==> config.mk <==
export PLATFORM = ihp-sg13g2
export DESIGN_NAME = lsu_mem_port
export DESIGN_NICKNAME = d
export VERILOG_FILES = /design/src/rtl/lsu_pkg.sv /design/src/rtl/lsu_resp_buf.sv /design/src/rtl/lsu_mem_port.sv
export SDC_FILE = /design/constraint.sdc
export NUM_CORES = 1
export LEC_CHECK = 0
export CELL_PAD_IN_SITES_DETAIL_PLACEMENT = 1
export CELL_PAD_IN_SITES_GLOBAL_PLACEMENT = 2
export CORE_UTILIZATION = 39
export DETAILED_ROUTE_END_ITERATION = 6
export DONT_BUFFER_PORTS = 1
export HOLD_SLACK_MARGIN = 0.06
export PLACE_DENSITY_LB_ADDON = 0.08
export SYNTH_ARGS = -nofsm -noshare
export SYNTH_HDL_FRONTEND = slang
export SYNTH_SLANG_ARGS = --single-unit
==> constraint.sdc <==
create_clock -name clk -period 1.2 [get_ports clk]
set_clock_uncertainty 0.05 [all_clocks]
set_input_delay 0.06 -clock clk [delete_from_list [all_inputs] [get_ports clk]]
set_output_delay 0.06 -clock clk [all_outputs]
set_load 0.01 [all_outputs]
==> src/rtl/lsu_pkg.sv <==
// ============================================================================
// Module      : lsu_pkg
// Description : Shared encodings, FSM state constants and the access
//               legality check for the lsu_mem_port load/store initiator.
// Revision    : 1.0 - initial release
// ============================================================================
`default_nettype none

package lsu_pkg;

    // One-hot access sizes presented to data_ram
    localparam logic [2:0] MODE_B = 3'b001;
    localparam logic [2:0] MODE_H = 3'b010;
    localparam logic [2:0] MODE_W = 3'b100;

    // FSM state encoding
    typedef logic [2:0] state_t;
    localparam state_t ST_IDLE   = 3'd0;
    localparam state_t ST_ACCESS = 3'd1;
    localparam state_t ST_WAIT   = 3'd2;
    localparam state_t ST_ERR    = 3'd3;
    localparam state_t ST_RESP   = 3'd4;

    // True when the request must not reach memory: non-one-hot size or an
    // address not aligned to the access size.
    function automatic logic lsu_misaligned(input logic [2:0] mode,
                                            input logic [1:0] addr_lo);
        logic bad;
        bad = 1'b1;
        case (mode)
            MODE_B:  bad = 1'b0;
            MODE_H:  bad = addr_lo[0];
            MODE_W:  bad = |addr_lo;
            default: bad = 1'b1;
        endcase
        return bad;
    endfunction

endpackage

`default_nettype wire

==> src/rtl/lsu_resp_buf.sv <==
// ============================================================================
// Module      : lsu_resp_buf
// Description : Single-entry response holding register with valid/ready.
//               Contents stay stable until the consumer accepts them.
// Revision    : 1.0 - initial release
// ============================================================================
`default_nettype none

module lsu_resp_buf #(
    parameter int DATA_W = 32
) (
    input  logic              clk,
    input  logic              rst,
    input  logic              load,
    input  logic [DATA_W-1:0] load_rdata,
    input  logic              load_err,
    input  logic              resp_ready,
    output logic              resp_valid,
    output logic [DATA_W-1:0] resp_rdata,
    output logic              resp_err
);

    logic              r_valid;
    logic [DATA_W-1:0] r_rdata;
    logic              r_err;

    // Capture a finished transaction; drop valid once the consumer takes it
    always_ff @(posedge clk) begin
        if (rst) begin
            r_valid <= 1'b0;
            r_rdata <= '0;
            r_err   <= 1'b0;
        end else if (load) begin
            r_valid <= 1'b1;
            r_rdata <= load_rdata;
            r_err   <= load_err;
        end else if (r_valid && resp_ready) begin
            r_valid <= 1'b0;
        end
    end

    assign resp_valid = r_valid;
    assign resp_rdata = r_rdata;
    assign resp_err   = r_err;

endmodule

`default_nettype wire

==> src/rtl/lsu_mem_port.sv <==
// ============================================================================
// Module      : lsu_mem_port
// Description : MEM-stage load/store initiator towards data_ram. Accepts one
//               request, flags misaligned/illegal accesses without touching
//               memory, holds the SRAM interface for READ_LATENCY cycles on
//               loads and returns a buffered response.
//               Optional macro LSU_PERF_CNT_EN adds load/store/error
//               transaction counters.
// Revision    : 1.0 - initial release
// ============================================================================
`default_nettype none

module lsu_mem_port
    import lsu_pkg::*;
#(
    parameter int READ_LATENCY = 1,
    parameter int ADDR_W       = 32,
    parameter int DATA_W       = 32
) (
    input  logic              clk,
    input  logic              rst,
    input  logic              req_valid,
    output logic              req_ready,
    input  logic              req_we,
    input  logic [ADDR_W-1:0] req_addr,
    input  logic [DATA_W-1:0] req_wdata,
    input  logic [2:0]        req_mode,
    input  logic              req_us,
    output logic              resp_valid,
    input  logic              resp_ready,
    output logic [DATA_W-1:0] resp_rdata,
    output logic              resp_err,
`ifdef LSU_PERF_CNT_EN
    output logic [31:0]       perf_load_cnt,
    output logic [31:0]       perf_store_cnt,
    output logic [31:0]       perf_err_cnt,
`endif
    output logic [ADDR_W-1:0] data_sram_addr,
    output logic [DATA_W-1:0] data_sram_wdata,
    output logic              data_sram_en,
    output logic              data_sram_we,
    output logic [2:0]        data_sram_mode,
    output logic              data_sram_us,
    input  logic [DATA_W-1:0] data_sram_rdata
);

    // Counter wide enough for the full legal latency range 0..7
    localparam int CNT_W = 3;

    state_t            r_state;
    state_t            w_state_nxt;
    logic              r_we;
    logic              r_us;
    logic [2:0]        r_mode;
    logic [ADDR_W-1:0] r_addr;
    logic [DATA_W-1:0] r_wdata;
    logic [CNT_W-1:0]  r_cnt;

    logic              w_accept;
    logic              w_req_err;
    logic              w_rd_done;
    logic              w_resp_load;
    logic              w_resp_err;
    logic [DATA_W-1:0] w_resp_rdata;

    assign req_ready = (r_state == ST_IDLE);
    assign w_accept  = req_valid && req_ready;
    assign w_req_err = lsu_misaligned(req_mode, req_addr[1:0]);

    // Cycle in which a load samples data_sram_rdata
    generate
        if (READ_LATENCY == 0) begin : g_lat_zero
            assign w_rd_done = (r_state == ST_ACCESS) && !r_we;
        end else begin : g_lat_wait
            assign w_rd_done = (r_state == ST_WAIT) && (r_cnt == CNT_W'(1));
        end
    endgenerate

    // A transaction enters RESP from ERR, from a store's ACCESS cycle, or
    // from the load's sampling cycle
    assign w_resp_load  = (r_state == ST_ERR) ||
                          ((r_state == ST_ACCESS) && r_we) ||
                          w_rd_done;
    assign w_resp_err   = (r_state == ST_ERR);
    assign w_resp_rdata = w_rd_done ? data_sram_rdata : '0;

    // Next-state selection
    always_comb begin
        w_state_nxt = r_state;
        case (r_state)
            ST_IDLE: begin
                if (w_accept) begin
                    w_state_nxt = w_req_err ? ST_ERR : ST_ACCESS;
                end
            end
            ST_ACCESS: begin
                w_state_nxt = (r_we || w_rd_done) ? ST_RESP : ST_WAIT;
            end
            ST_WAIT: begin
                if (w_rd_done) begin
                    w_state_nxt = ST_RESP;
                end
            end
            ST_ERR: begin
                w_state_nxt = ST_RESP;
            end
            ST_RESP: begin
                if (resp_ready) begin
                    w_state_nxt = ST_IDLE;
                end
            end
            default: begin
                w_state_nxt = ST_IDLE;
            end
        endcase
    end

    // State register
    always_ff @(posedge clk) begin
        if (rst) begin
            r_state <= ST_IDLE;
        end else begin
            r_state <= w_state_nxt;
        end
    end

    // Request fields are held from accept until the next accept, so the
    // SRAM address/data stay stable throughout ACCESS/WAIT and afterwards
    always_ff @(posedge clk) begin
        if (rst) begin
            r_we    <= 1'b0;
            r_us    <= 1'b0;
            r_mode  <= '0;
            r_addr  <= '0;
            r_wdata <= '0;
        end else if (w_accept) begin
            r_we    <= req_we;
            r_us    <= req_us;
            r_mode  <= req_mode;
            r_addr  <= req_addr;
            r_wdata <= req_wdata;
        end
    end

    // Read latency counter: loaded in ACCESS, counts down through WAIT
    always_ff @(posedge clk) begin
        if (rst) begin
            r_cnt <= '0;
        end else if (r_state == ST_ACCESS) begin
            r_cnt <= CNT_W'(READ_LATENCY);
        end else if (r_state == ST_WAIT) begin
            r_cnt <= r_cnt - CNT_W'(1);
        end
    end

    assign data_sram_en    = (r_state == ST_ACCESS) || (r_state == ST_WAIT);
    assign data_sram_we    = (r_state == ST_ACCESS) && r_we;
    assign data_sram_addr  = r_addr;
    assign data_sram_wdata = r_wdata;
    assign data_sram_mode  = r_mode;
    assign data_sram_us    = r_us;

    lsu_resp_buf #(
        .DATA_W (DATA_W)
    ) u_resp_buf (
        .clk        (clk),
        .rst        (rst),
        .load       (w_resp_load),
        .load_rdata (w_resp_rdata),
        .load_err   (w_resp_err),
        .resp_ready (resp_ready),
        .resp_valid (resp_valid),
        .resp_rdata (resp_rdata),
        .resp_err   (resp_err)
    );

`ifdef LSU_PERF_CNT_EN
    // Count each transaction once, as it enters RESP
    always_ff @(posedge clk) begin
        if (rst) begin
            perf_load_cnt  <= '0;
            perf_store_cnt <= '0;
            perf_err_cnt   <= '0;
        end else if (w_resp_load) begin
            if (w_resp_err) begin
                perf_err_cnt <= perf_err_cnt + 32'd1;
            end else if (r_we) begin
                perf_store_cnt <= perf_store_cnt + 32'd1;
            end else begin
                perf_load_cnt <= perf_load_cnt + 32'd1;
            end
        end
    end
`endif

endmodule

`default_nettype wire

### Word level (Yosys, flattened, before mapping)

Index checks and enable logic that the tools add are counted.

* flip-flop bits (word level): 109
* input port bits: 105
* output and inout bits: 105

* $add $sub $neg: 1
* eq/ne operators: 11
* multiplexer cells: 12
* reductions and logical operators: 14

Operators by type and width (count)
* two-way mux 32 bit: 1
* case mux 3 bit (5 select lines): 1
* two-way mux 3 bit: 4
* equality test 3 x 1 -> 1 bit (second input constant): 3
* equality test 3 x 2 -> 1 bit (second input constant): 3
* equality test 3 bit (second input constant): 2
* logical AND 1 bit: 4
* logical OR 1 bit: 4
* two-way mux 1 bit: 4
* inequality test 2 bit (second input constant): 2
* nonzero test 2 bit: 2
* OR reduction 2 bit: 2
* zero test 3 bit: 1
* case mux 1 bit (3 select lines): 1
* AND reduction 3 bit: 1
* subtractor 3 x 1 -> 3 bit (second input constant): 1
* two-way mux 2 bit: 1
* inequality test 2 x 1 -> 1 bit (second input constant): 1

### Logic depth before layout (Yosys ltp)

Gate-level depths: netlist of the first run.

* depth in word-level cells: 5
* depth in mapped cells: 7
* gate-level depth less buffers: 5

### Hierarchy

From an unflattened synthesis of the first run, not the netlist that was laid out.

* cells, all modules: 547
* area total of the unflattened synthesis: 9665.2 um^2

By module, submodules not included
* lsu_mem_port: instances 1, cells an instance 399, area an instance 6569.9 um^2
* lsu_resp_buf: instances 1, cells an instance 148, area an instance 3095.4 um^2

### Worst setup path before layout of the first run

No wires, ideal clock.

* path kind: reg-to-reg
* start: register r_state[1]
* end: register u_resp_buf.r_rdata[10], in the netlist u_resp_buf.resp_rdata[10]
* arrival: 0.940 ns
* data required time: 1.022 ns
* setup slack: 0.081 ns
* stages on the path, launching flop included: 8
* clock period less this slack: 1.119 ns
* cells stage by stage: dfrbpq_1 > buf_16 > nor2b_2 > nand2_2 > nor3_2 > buf_8 > nand2_2 > a21oi_2

* longest elaborated chain between the ends: 4

RTL lines
* from (decl): RTL line lsu_mem_port.sv:50 `state_t r_state;`
* from (signal assigned): RTL line lsu_mem_port.sv:123 `r_state <= w_state_nxt;`
* equality test 3 x 1 -> 1 bit: RTL line lsu_mem_port.sv:82 `((r_state == ST_ACCESS) && r_we) ||`
* logical AND 1 bit: RTL line lsu_mem_port.sv:82
* logical OR 1 bit: RTL line lsu_mem_port.sv:81 `assign w_resp_load = (r_state == ST_ERR) ||`
* logical OR 1 bit: RTL line lsu_mem_port.sv:82
* to (signal assigned): RTL line lsu_resp_buf.sv:35 `r_rdata <= load_rdata;`
* to (decl): RTL line lsu_resp_buf.sv:24 `logic [DATA_W-1:0] r_rdata;`

Parallel ways exist; a longest one is shown, timed or not.
A chain may end at the register's enable or synchronous reset.

### Worst setup path in the final report of the first run

* start: register r_cnt[0]
* end: register u_resp_buf.r_rdata[29], in the netlist u_resp_buf.resp_rdata[29]

* longest elaborated chain between the ends: 3

RTL lines
* from (decl): RTL line lsu_mem_port.sv:57 `logic [CNT_W-1:0] r_cnt;`
* from (signal assigned): RTL line lsu_mem_port.sv:150 `r_cnt <= CNT_W'(READ_LATENCY);`
* from (signal assigned): RTL line lsu_mem_port.sv:152 `r_cnt <= r_cnt - CNT_W'(1);`
* equality test 3 x 1 -> 1 bit *: RTL line lsu_mem_port.sv:75 `assign w_rd_done = (r_state == ST_WAIT) && (r_cnt == CNT_W'(1));`
* logical AND 1 bit *: RTL line lsu_mem_port.sv:75
* two-way mux 32 bit or logical OR 1 bit (tied branches): RTL line lsu_mem_port.sv:85, lsu_mem_port.sv:82

Every way passes the cells marked *; elsewhere a longest branch is shown, timed or not.

==> summary.md, run 1 <==
| Metric | Value |
|---|---|
| Status | finished, violations left |
| Failing checks | hold timing, fanout limit |
| P&R area growth vs syn | 35.07% |
| Final hold violations | 109 |
| Number of antenna-violating nets in the routed design | 0 |
| Reg power frac | 0.543 |
| Fillers | 1476 |
| Max Clock Freq | 0.8744 GHz |
| Clock sinks | 109 |
| Netlist cell types | 29 |
| IO Port Bufs | 0 |
| Max-Cap Viols | 0 |
| Worst slew pin tran | 0.2484 ns |
| Post-route insts no fill | 754 |
| Gp weighted congestion | 0.5662 |
| PD cells | 936.1 nW/um^2 |
| Die height | 188.5 um |
| DRT iter0 DRCs | 180 |
| CTS max path bufs | 2 |
| Synth Area per Inst | 17.89 um^2 |
| Post-synth top area cell | dfrbpq_1 |
| Comb power frac | 0.197 |
| DR DRC count | 0 |
| Routed wire length | 22.62 mm |
| Die area | 35550 um^2 |
| Max-fanout violation count | 1 |
| CTS tree | built |
| Hold Path Class | input pin to register |
| WL/cell | 29.99 um |
| Number of global-route vias before repair | 4371 |
| Initial antenna violation count | 0 |
| Initial Util | 0.3971 |
| Tapcell count | 0 |
| Slew HR | 0.9009 |
| Mapped Area | 9194 um^2 |
| Nets | 858 |
| WP data arrival | 1.27 ns |
| CP required | 1.33 ns |
| Grt ovf | 0 |
| Ant. Diodes | 0 |
| Gr usage total | 0.08530 |
| Post-layout util | 0.5364 |
| Htree depth | 4 |
| Cell Rows | 40 |
| Cells after Synth | 514 |
| Die width | 188.5 um |
| Net switching power | 0.002722 W |
| Leakage | 693.6 nW |
| Worst-path clk slew | 0.03 ns |
| Share of cells above drive strength 1 | 0.1525 |
| Commonest cells after routing, fill and taps aside | 140 x nand2_1, 109 x tiehi, 107 x dfrbpq_1 |
| Worst setup SP type | register |
| CTS Buf Count | 17 |
| Final setup vio count | 0 |
| Crit end category | register |
| Maximum number of pins on one net before global-route repair | 110 |
| Slew Viols, Final | 0 |
| Post-synth top area share | 0.5808 |
| Placed cell count | 634 |
| Sw Ratio | 0.2342 |
| Ports | 210 |
| Clk pwr share | 0.260 |
| Hold_ws | -0.2336 ns |
| Vias/cell | 5.377 |
| Ys Warns | 1 |
| Max rail drop VDD | 21.56 mV |
| Clock Latency Late Sink | 0.30 ns |
| CP Class | register to register |
| Most common cell after layout, fill and taps aside | nand2_1 |
| Pre-antenna DRT Iters | 4 |
| Post-layout min period | 1.144 ns |
| RSZ-0062 raised after global routing | yes |
| Core area | 23150 um^2 |
| Final Cycle Share | 0.9530 |
| First-pass GRT wire length | 33.83 mm |
| Top post-synthesis cells by area | dfrbpq_1 58%, nand2_1 11%, a21oi_1 7.6%, a21oi_2 4.7%, nand2_2 3.7% |
| Clk Tree Root Cell | buf_8 |
| Sequential area share after synthesis | 0.5808 |
| CP Max Fanout | 8 |
| FF+latch count, synth | 109 |
| DP Wirelength | 16.91 mm |
| Routed via count | 4054 |
| Pint | 0.008901 W |
[stage by stage]
stage                     area, um^2  setup slack (ns)  total power, W  hold slack [ns]  setup TNS (ns)
after floorplan                 9977           0.08124        0.007696           0.1052               0
after global placement          9985           0.08129        0.008319           0.1011               0
after detailed placement        9985           0.04237        0.008397           0.1005               0
after CTS                      12130           0.01906         0.01164          -0.2180               0
after global routing           12420          -0.03222         0.01215          -0.2297         -0.2645
final                          12420           0.05639         0.01162          -0.2336               0
[Yosys cell counts, drive strengths merged]
| cell | instances |
|---|---|
| mux2 | 2 |
| dfrbpq | 109 |
| tiehi | 1 |
| a21oi | 107 |
| nand2b | 5 |
| nand2 | 172 |
| buf | 41 |
| nor4 | 2 |
| nand3 | 34 |
| dlygate4sd2 | 1 |
| and2 | 2 |
| o21ai | 5 |
| nor2b | 6 |
| xnor2 | 2 |
| or2 | 4 |
| a221oi | 2 |
| inv | 4 |
| a22oi | 1 |
| nor2 | 8 |
| nor3 | 6 |
[final cells by class]
class | count | area, um^2 | area share
Sequential cell | 109 | 5343 | 0.4303
Multi-Input combinational cell | 358 | 3279 | 0.2640
Timing Repair Buffer | 154 | 2217 | 0.1786
Tie cell | 109 | 791.1 | 0.06371
Clock buffer | 17 | 749.3 | 0.06034
Inverter | 4 | 21.77 | 0.001753
Clock inverter | 3 | 16.33 | 0.001315
[power by group through the flow]
stage	clock network (W)	registers [W]	logic (W)
finish	0.00303	0.00631	0.00229
global route	0.00321	0.00638	0.00256
CTS	0.00310	0.00633	0.00222
detailed placement	0	0.00637	0.00202
global placement	0	0.00637	0.00195
floorplan	0	0.00618	0.00152
[timing repair]
action / CTS / global route
gates resized for setup: 2 / 13
hold endpoints to repair: 109 / 109
setup endpoints to repair: 2 / 66
setup buffers: 0 / 1
pin swaps: 0 / 2
hold buffers: 84 / 15
[worst max-delay path, cell delays in order, from the launching register on]
cell and delay (ns):
dfrbpq_1 0.23, nor2b_1 0.16, nand3_1 0.13, buf_1 0.16, buf_2 0.15, nand3_1 0.08
a21oi_2 0.07
[worst paths after layout]
path	depth (start not counted)	from	end	slack [ns]
min	1	rst	u_resp_buf.resp_rdata[21]	-0.23
max reg2reg	6	r_cnt[0]	u_resp_buf.resp_rdata[29]	0.06
min reg2reg	2	data_sram_addr[8]	data_sram_addr[8]	0.28
max	6	r_cnt[0]	u_resp_buf.resp_rdata[29]	0.06
[flip-flops by register name, summed over array words and instances, names as in the netlist]
signal                 cells
u_resp_buf.resp_rdata     32
r_cnt                      3
u_resp_buf.resp_err        1
data_sram_mode             3
data_sram_us               1
r_state                    3
r_we                       1
data_sram_addr            32
u_resp_buf.resp_valid      1
data_sram_wdata           32
[cells by family after synthesis]
logic type | Yosys count | synth area share
flops | 109 | 0.5808
buf+inv | 46 | 0.06335
simple gates | 239 | 0.2153
xor+xnor | 2 | 0.003158
mux | 2 | 0.003947
other cells | 1 | 0.0007894
compound gates | 115 | 0.1326
[routing by layer]
layer	routed length (um)	part of all wire	up-vias	track usage
Metal1	-	-	2164	-
Metal5	0	0	-	0
Metal3	9608	0.42	8	0.1253
Metal4	35	0.0015	0	0
Metal2	12970	0.57	1882	0.2277
(Power assumes the default switching activity.)
==> run 2, diff against run 1 <==
MAX_ROUTING_LAYER = Metal4   (was not set)
==> run 2 against run 1 <==
The flow still finishes with violations (hold timing, fanout limit). Utilization is 0.071 points lower. Combinational power about the same. Clock power is essentially flat. Critical path type unchanged. Register-to-register slack hardly changed. Highest routed layer unchanged. Largest power group unchanged. Worst hold slack about the same. Total power barely moved. Critical path depth unchanged.
==> summary.md, run 2 (synthesized netlist as in run 1, its figures left out) <==
| Metric | Value |
|---|---|
| Status | finished, violations left |
| Failing checks | hold timing, fanout limit |
| DRT iter0 DRCs | 191 (+6.1%) |
| Die width | 188.5 um (unchanged) |
| Register-to-register setup slack | 0.06 ns (about the same) |
| IO Port Bufs | 0 (unchanged) |
| Commonest cells after routing, fill and taps aside | 140 x nand2_1, 109 x tiehi, 107 x dfrbpq_1 |
| Gr usage total | 0.1184 (+0.03307) |
| Max Clock Freq | 0.8764 GHz (+0.23%) |
| Max-Cap Viols | 0 (unchanged) |
| Slowest stage delay, CP | 0.23 ns (about the same) |
| CTS Buf Count | 17 (unchanged) |
| RSZ-0062 raised after global routing | yes |
| Area of the multi-input gates | 3279 um^2 (unchanged) |
| Share of cells above drive strength 1 | 0.1527 (+0.0002025) |
| Ports | 210 (unchanged) |
| Gp weighted congestion | 0.7080 (+25%) |
| CP Max Fanout | 8 (unchanged) |
| Slew Viols, Final | 0 (unchanged) |
| DP Wirelength | 16.91 mm (unchanged) |
| Hold_ws | -0.2333 ns (+0.0002860 ns) |
| Grt ovf | 0 (unchanged) |
| Final setup vio count | 0 (unchanged) |
| Post-layout min period | 1.141 ns (-0.002568 ns) |
| CTS tree | built |
| Initial antenna violation count | 0 (unchanged) |
| Worst-path clk slew | 0.03 ns (about the same) |
| Max rail drop VDD | 21.64 mV (+0.34%) |
| FF+latch area | 5343 um^2 (unchanged) |
| Die area | 35550 um^2 (unchanged) |
| Htree depth | 4 (unchanged) |
| Worst slew pin tran | 0.2480 ns (-0.0003517 ns) |
| Most used cell, CP | nand3_1 |
| Die height | 188.5 um (unchanged) |
| Total chip power | 0.01161 W (about the same) |
| CP Class | register to register |
| Number of antenna-violating nets in the routed design | 0 (unchanged) |
| Worst Hold Depth | 1 (unchanged) |
| Fillers | 1477 (+0.068%) |
| Final hold violations | 109 (unchanged) |
| Maximum number of pins on one net before global-route repair | 110 (unchanged) |
| R2R depth | 6 (unchanged) |
| Vias/cell | 5.353 (-0.44%) |
| Slew HR | 0.9011 (about the same) |
| Hold Path Class | input pin to register |
| CTS max path bufs | 2 (unchanged) |
| Max-fanout violation count | 1 (unchanged) |
| Crit end category | register |
| WP data arrival | 1.27 ns (about the same) |
| Tapcell count | 0 (unchanged) |
| Clock Latency Late Sink | 0.30 ns (about the same) |
| Pre-antenna DRT Iters | 4 (unchanged) |
| Placement-stage cell area | 9985 um^2 (unchanged) |
| WL/cell | 30.03 um (+0.13%) |
| Routed via count | 4031 (-0.57%) |
| Clk Tree Root Cell | buf_8 |
| CP max stage cell | dfrbpq_1 |
| Final Cycle Share | 0.9509 (-0.002140) |
| Initial Util | 0.3971 (unchanged) |
| Core area | 23150 um^2 (unchanged) |
| Ant. Diodes | 0 (unchanged) |
| Critical path's top delay family | simple AND/OR/NAND/NOR gates |
| Routed wire length | 22.62 mm (unchanged) |
| PD cells | 936.5 nW/um^2 (about the same) |
| Most common cell after layout, fill and taps aside | nand2_1 |
| P&R area growth vs syn | 34.89% |
| CP Buf/Inv Count | 2 (unchanged) |
| First-pass GRT wire length | 33.90 mm (+0.19%) |
| Crit-path cells | nor2b_1 -> nand3_1 -> buf_1 -> buf_2 -> nand3_1 -> a21oi_2 |
| Cell Rows | 40 (unchanged) |
| Crit path depth | 6 (unchanged) |
| Cell area after layout | 12400 um^2 (-0.13%) |
| Placed cell count | 634 (unchanged) |
| Worst setup SP type | register |
| Number of global-route vias before repair | 4407 (+0.82%) |
| CP required | 1.33 ns (about the same) |
| Leakage | 694.4 nW (+0.11%) |
| DR DRC count | 0 (unchanged) |
| Post-layout util | 0.5357 (-0.0007060) |
| Clock sinks | 109 (unchanged) |
| Post-route insts no fill | 753 (-0.13%) |
| Nets | 857 (-0.12%) |
## run 2: final timing paths
path                           from                   endpoint
setup reg to reg           r_cnt[0]  u_resp_buf.resp_rdata[29]
hold reg to reg   data_sram_addr[8]          data_sram_addr[8]
hold / removal                  rst  u_resp_buf.resp_rdata[21]
setup / recovery           r_cnt[0]  u_resp_buf.resp_rdata[29]
## run 2: final cells by class
| cell class | count | area share |
|---|---|---|
| flip-flops and latches | 109 | 0.4309 |
| multi-input cells | 358 | 0.2644 |
| repair buffers | 153 | 0.1775 |
| tie cells | 109 | 0.06379 |
| clock buffers | 17 | 0.06042 |
| inverters | 4 | 0.001756 |
| clock inverters | 3 | 0.001317 |
## run 2: worst register-to-register path, stage delays in order (launching register included)
cell	delay [ns]
dfrbpq_1	0.23
nor2b_1	0.16
nand3_1	0.13
buf_1	0.15
buf_2	0.15
nand3_1	0.08
a21oi_2	0.07
## run 2: power breakdown
part	total, W	switching [W]	internal, W
logic	0.00229	0.00122	0.00107
registers	0.00631	0.000478	0.00583
clock network	0.00302	0.00102	0.00200
## run 2: what timing repair did
item                       in CTS  in global routing
pin swaps                       0                  3
hold endpoints to repair      109                109
setup endpoints to repair       2                 67
setup buffers                   0                  1
hold buffers                   84                 14
gates resized for setup         2                 13
## run 2: routing by layer
metal / wire length [um] / share of wire / up-vias / global-route usage
Metal1: - / - / 2159 / -
Metal3: 9607 / 0.42 / 12 / 0.1253
Metal2: 12950 / 0.57 / 1860 / 0.2276
Metal4: 56 / 0.0025 / 0 / 0
Metal5: 0 / 0 / - / -
## run 2: through the flow
| step | hold WS [ns] | setup TNS, ns | worst slack [ns] |
|---|---|---|---|
| detailed placement | 0.1005 | 0 | 0.04237 |
| global placement | 0.1011 | 0 | 0.08129 |
| CTS | -0.2180 | 0 | 0.01906 |
| floorplan | 0.1052 | 0 | 0.08124 |
| global route | -0.2298 | -0.3092 | -0.03326 |
| finish | -0.2333 | 0 | 0.05895 |
==> run 3, diff against run 2 <==
PLACE_DENSITY_LB_ADDON = 0.1   (was 0.08)
==> run 3 against run 2 <==
The flow still finishes with violations (hold timing, fanout limit). Sequential share of layout area is 1.0 points higher. Utilization is 1.3 points lower. Final area decreased by 2.3%.
==> summary.md, run 3 (synthesized netlist as in run 1, its figures left out) <==
| Metric | Value |
|---|---|
| Grt ovf | 0 (unchanged) |
| First-pass GRT wire length | 33.70 mm (-0.57%) |
| Leakage | 709.3 nW (+2.2%) |
| CP Max Fanout | 8 (unchanged) |
| Routed wire length | 22.25 mm (-1.6%) |
| Maximum number of pins on one net before global-route repair | 110 (unchanged) |
| FF-to-FF End | u_resp_buf.resp_rdata[12] |
| Clk Tree Root Cell | buf_8 |
| Die area | 35550 um^2 (unchanged) |
| Register-to-register setup slack | 0.07 ns (+0.02 ns) |
| Setup TNS Final | 0 ns (unchanged) |
| Min-delay src | rst |
| WP data arrival | 1.25 ns (-0.02 ns) |
| Final Cycle Share | 0.9377 (-0.01313) |
| Gp weighted congestion | 0.7026 (-0.76%) |
| Number of antenna-violating nets in the routed design | 0 (unchanged) |
| Fillers | 1486 (+0.61%) |
| Slew HR | 0.9211 (+0.02000) |
| Metal4 routed WL | 240 um (+330%) |
| Gr usage total | 0.1170 (-0.001368) |
| Net switching power | 0.002673 W (-1.5%) |
| CTS Buf Count | 17 (unchanged) |
| R2r startpoint | r_state[0] |
| Core area | 23150 um^2 (unchanged) |
| Cell area after layout | 12110 um^2 (-2.3%) |
| CTS max path bufs | 2 (unchanged) |
| Max-Cap Viols | 0 (unchanged) |
| Initial Util | 0.3971 (unchanged) |
| Clk pwr share | 0.265 (+0.005) |
| CP Class | register to register |
| DRT iter0 DRCs | 149 (-22%) |
| Number of global-route vias before repair | 4414 (+0.16%) |
| Sw Ratio | 0.2334 (-0.0002348) |
| CTS tree | built |
| Initial antenna violation count | 0 (unchanged) |
| Ant. Diodes | 0 (unchanged) |
| Commonest cells after routing, fill and taps aside | 141 x nand2_1, 109 x tiehi, 106 x dfrbpq_1 |
| Worst-path clk slew | 0.03 ns (about the same) |
| Tapcell count | 0 (unchanged) |
| Max rail drop VDD | 72.08 mV (+230%) |
| WL/cell | 30.27 um (+0.80%) |
| Max-fanout violation count | 1 (unchanged) |
| Placement-stage cell area | 9916 um^2 (-0.69%) |
| Hold_ws | -0.2337 ns (-0.0004150 ns) |
| P&R area growth vs syn | 31.73% |
| Worst Hold Depth | 1 (unchanged) |
| Metal3 wire len | 9.548 mm (-0.61%) |
| Max Clock Freq | 0.8887 GHz (+1.4%) |
| DR DRC count | 0 (unchanged) |
| Post-layout util | 0.5231 (-0.01254) |
| Comb power frac | 0.184 (-0.013) |
| R2R depth | 6 (unchanged) |
| Worst setup SP type | register |
| Reg power frac | 0.552 (+0.009) |
| Post-layout min period | 1.125 ns (-0.01575 ns) |
| Die width | 188.5 um (unchanged) |
| Pint | 0.008780 W (-1.3%) |
| Most common cell after layout, fill and taps aside | nand2_1 |
| Worst slew pin tran | 0.1979 ns (-0.05014 ns) |
| Status | finished, violations left |
| End of the worst hold path | u_resp_buf.resp_rdata[25] |
| Final setup vio count | 0 (unchanged) |
| Failing checks | hold timing, fanout limit |
| CP required | 1.32 ns (about the same) |
| Total chip power | 0.01145 W (-1.4%) |
| Wire length on Metal2 | 12.46 mm (-3.8%) |
| Hold Path Class | input pin to register |
| IO Port Bufs | 0 (unchanged) |
| RSZ-0062 raised after global routing | no |
| Crit end category | register |
| Slew Viols, Final | 0 (unchanged) |
| DP Wirelength | 16.68 mm (-1.4%) |
| Final hold violations | 109 (unchanged) |
| Pre-antenna DRT Iters | 4 (unchanged) |
| PD cells | 945.7 nW/um^2 (+0.99%) |
| Routed via count | 3985 (-1.1%) |
| Cell Rows | 40 (unchanged) |
| Clock Latency Late Sink | 0.30 ns (about the same) |
| Nets | 839 (-2.1%) |
| Vias/cell | 5.422 (+1.3%) |
| Share of cells above drive strength 1 | 0.1592 (+0.006461) |
| Die height | 188.5 um (unchanged) |
| Htree depth | 4 (unchanged) |
| Ports | 210 (unchanged) |
| Clock sinks | 109 (unchanged) |
-- run 3: changes by cell type in the layout (fill, tap and decap cells not counted), sizes merged --
cell,change
dlygate4sd3,-14
buf,-4
-- run 3: worst max path at each step --
stage | startpoint | endpoint | slack (ns) | depth (start not counted)
floorplan | r_state[1] | u_resp_buf.resp_rdata[10] | 0.08 | 7
global placement | r_state[2] | data_sram_wdata[19] | 0.07 | 6
detailed placement | r_state[2] | data_sram_wdata[21] | 0.01 | 6
CTS | r_state[2] | data_sram_we | 0.0008 | 4
global route | r_state[0] | u_resp_buf.resp_rdata[10] | 0.001 | 6
finish | r_state[0] | u_resp_buf.resp_rdata[12] | 0.07 | 6
-- run 3: through the flow --
step / instances / setup WS (ns)
after global placement: 629 / 0.06628
after CTS: 731 / 0.0007684
after floorplan: 622 / 0.08124
after detailed placement: 629 / 0.01167
final: 735 / 0.07471
after global routing: 735 / 0.001328
-- run 3: power by group through the flow --
stage | Combinational (W) | Sequential (W) | Clock [W]
2_1_floorplan | 0.00152 | 0.00618 | 0
5_1_grt | 0.00236 | 0.00639 | 0.00323
4_1_cts | 0.00206 | 0.00634 | 0.00312
3_3_place_gp | 0.00180 | 0.00637 | 0
3_5_place_dp | 0.00187 | 0.00639 | 0
6_report | 0.00210 | 0.00632 | 0.00303
-- run 3: layout make-up --
| type | instances | area (um^2) | share of cell area |
|---|---|---|---|
| clock buffer | 17 | 749.3 | 0.06187 |
| clock inverter | 3 | 16.33 | 0.001348 |
| inverter | 4 | 21.77 | 0.001798 |
| multi-input combinational | 358 | 3286 | 0.2713 |
| sequential | 109 | 5345 | 0.4413 |
| tie | 109 | 791.1 | 0.06532 |
| timing repair buffer | 135 | 1901 | 0.1570 |
-- run 3: critical path: stages, from the launching register on --
cell and delay [ns]:
dfrbpq_2 0.22, nor2b_1 0.10, o21ai_1 0.09, buf_4 0.17, buf_2 0.12, nand3_1 0.15, a21oi_2 0.09
-- run 3: per-layer routing --
metal	up-vias	part of all wire	global-route usage
Metal4	0	0.011	0
Metal2	1836	0.56	0.2184
Metal1	2126	-	-
Metal5	-	0	-
Metal3	23	0.43	0.1289
-- run 3: repair_timing --
action | 4_1_cts | 5_1_grt
hold buffers | 82 | 2
gates resized for setup | 4 | 11
setup buffers | 0 | 2
pin swaps | 0 | 1
hold endpoints to repair | 109 | 109
setup endpoints to repair | 3 | 75
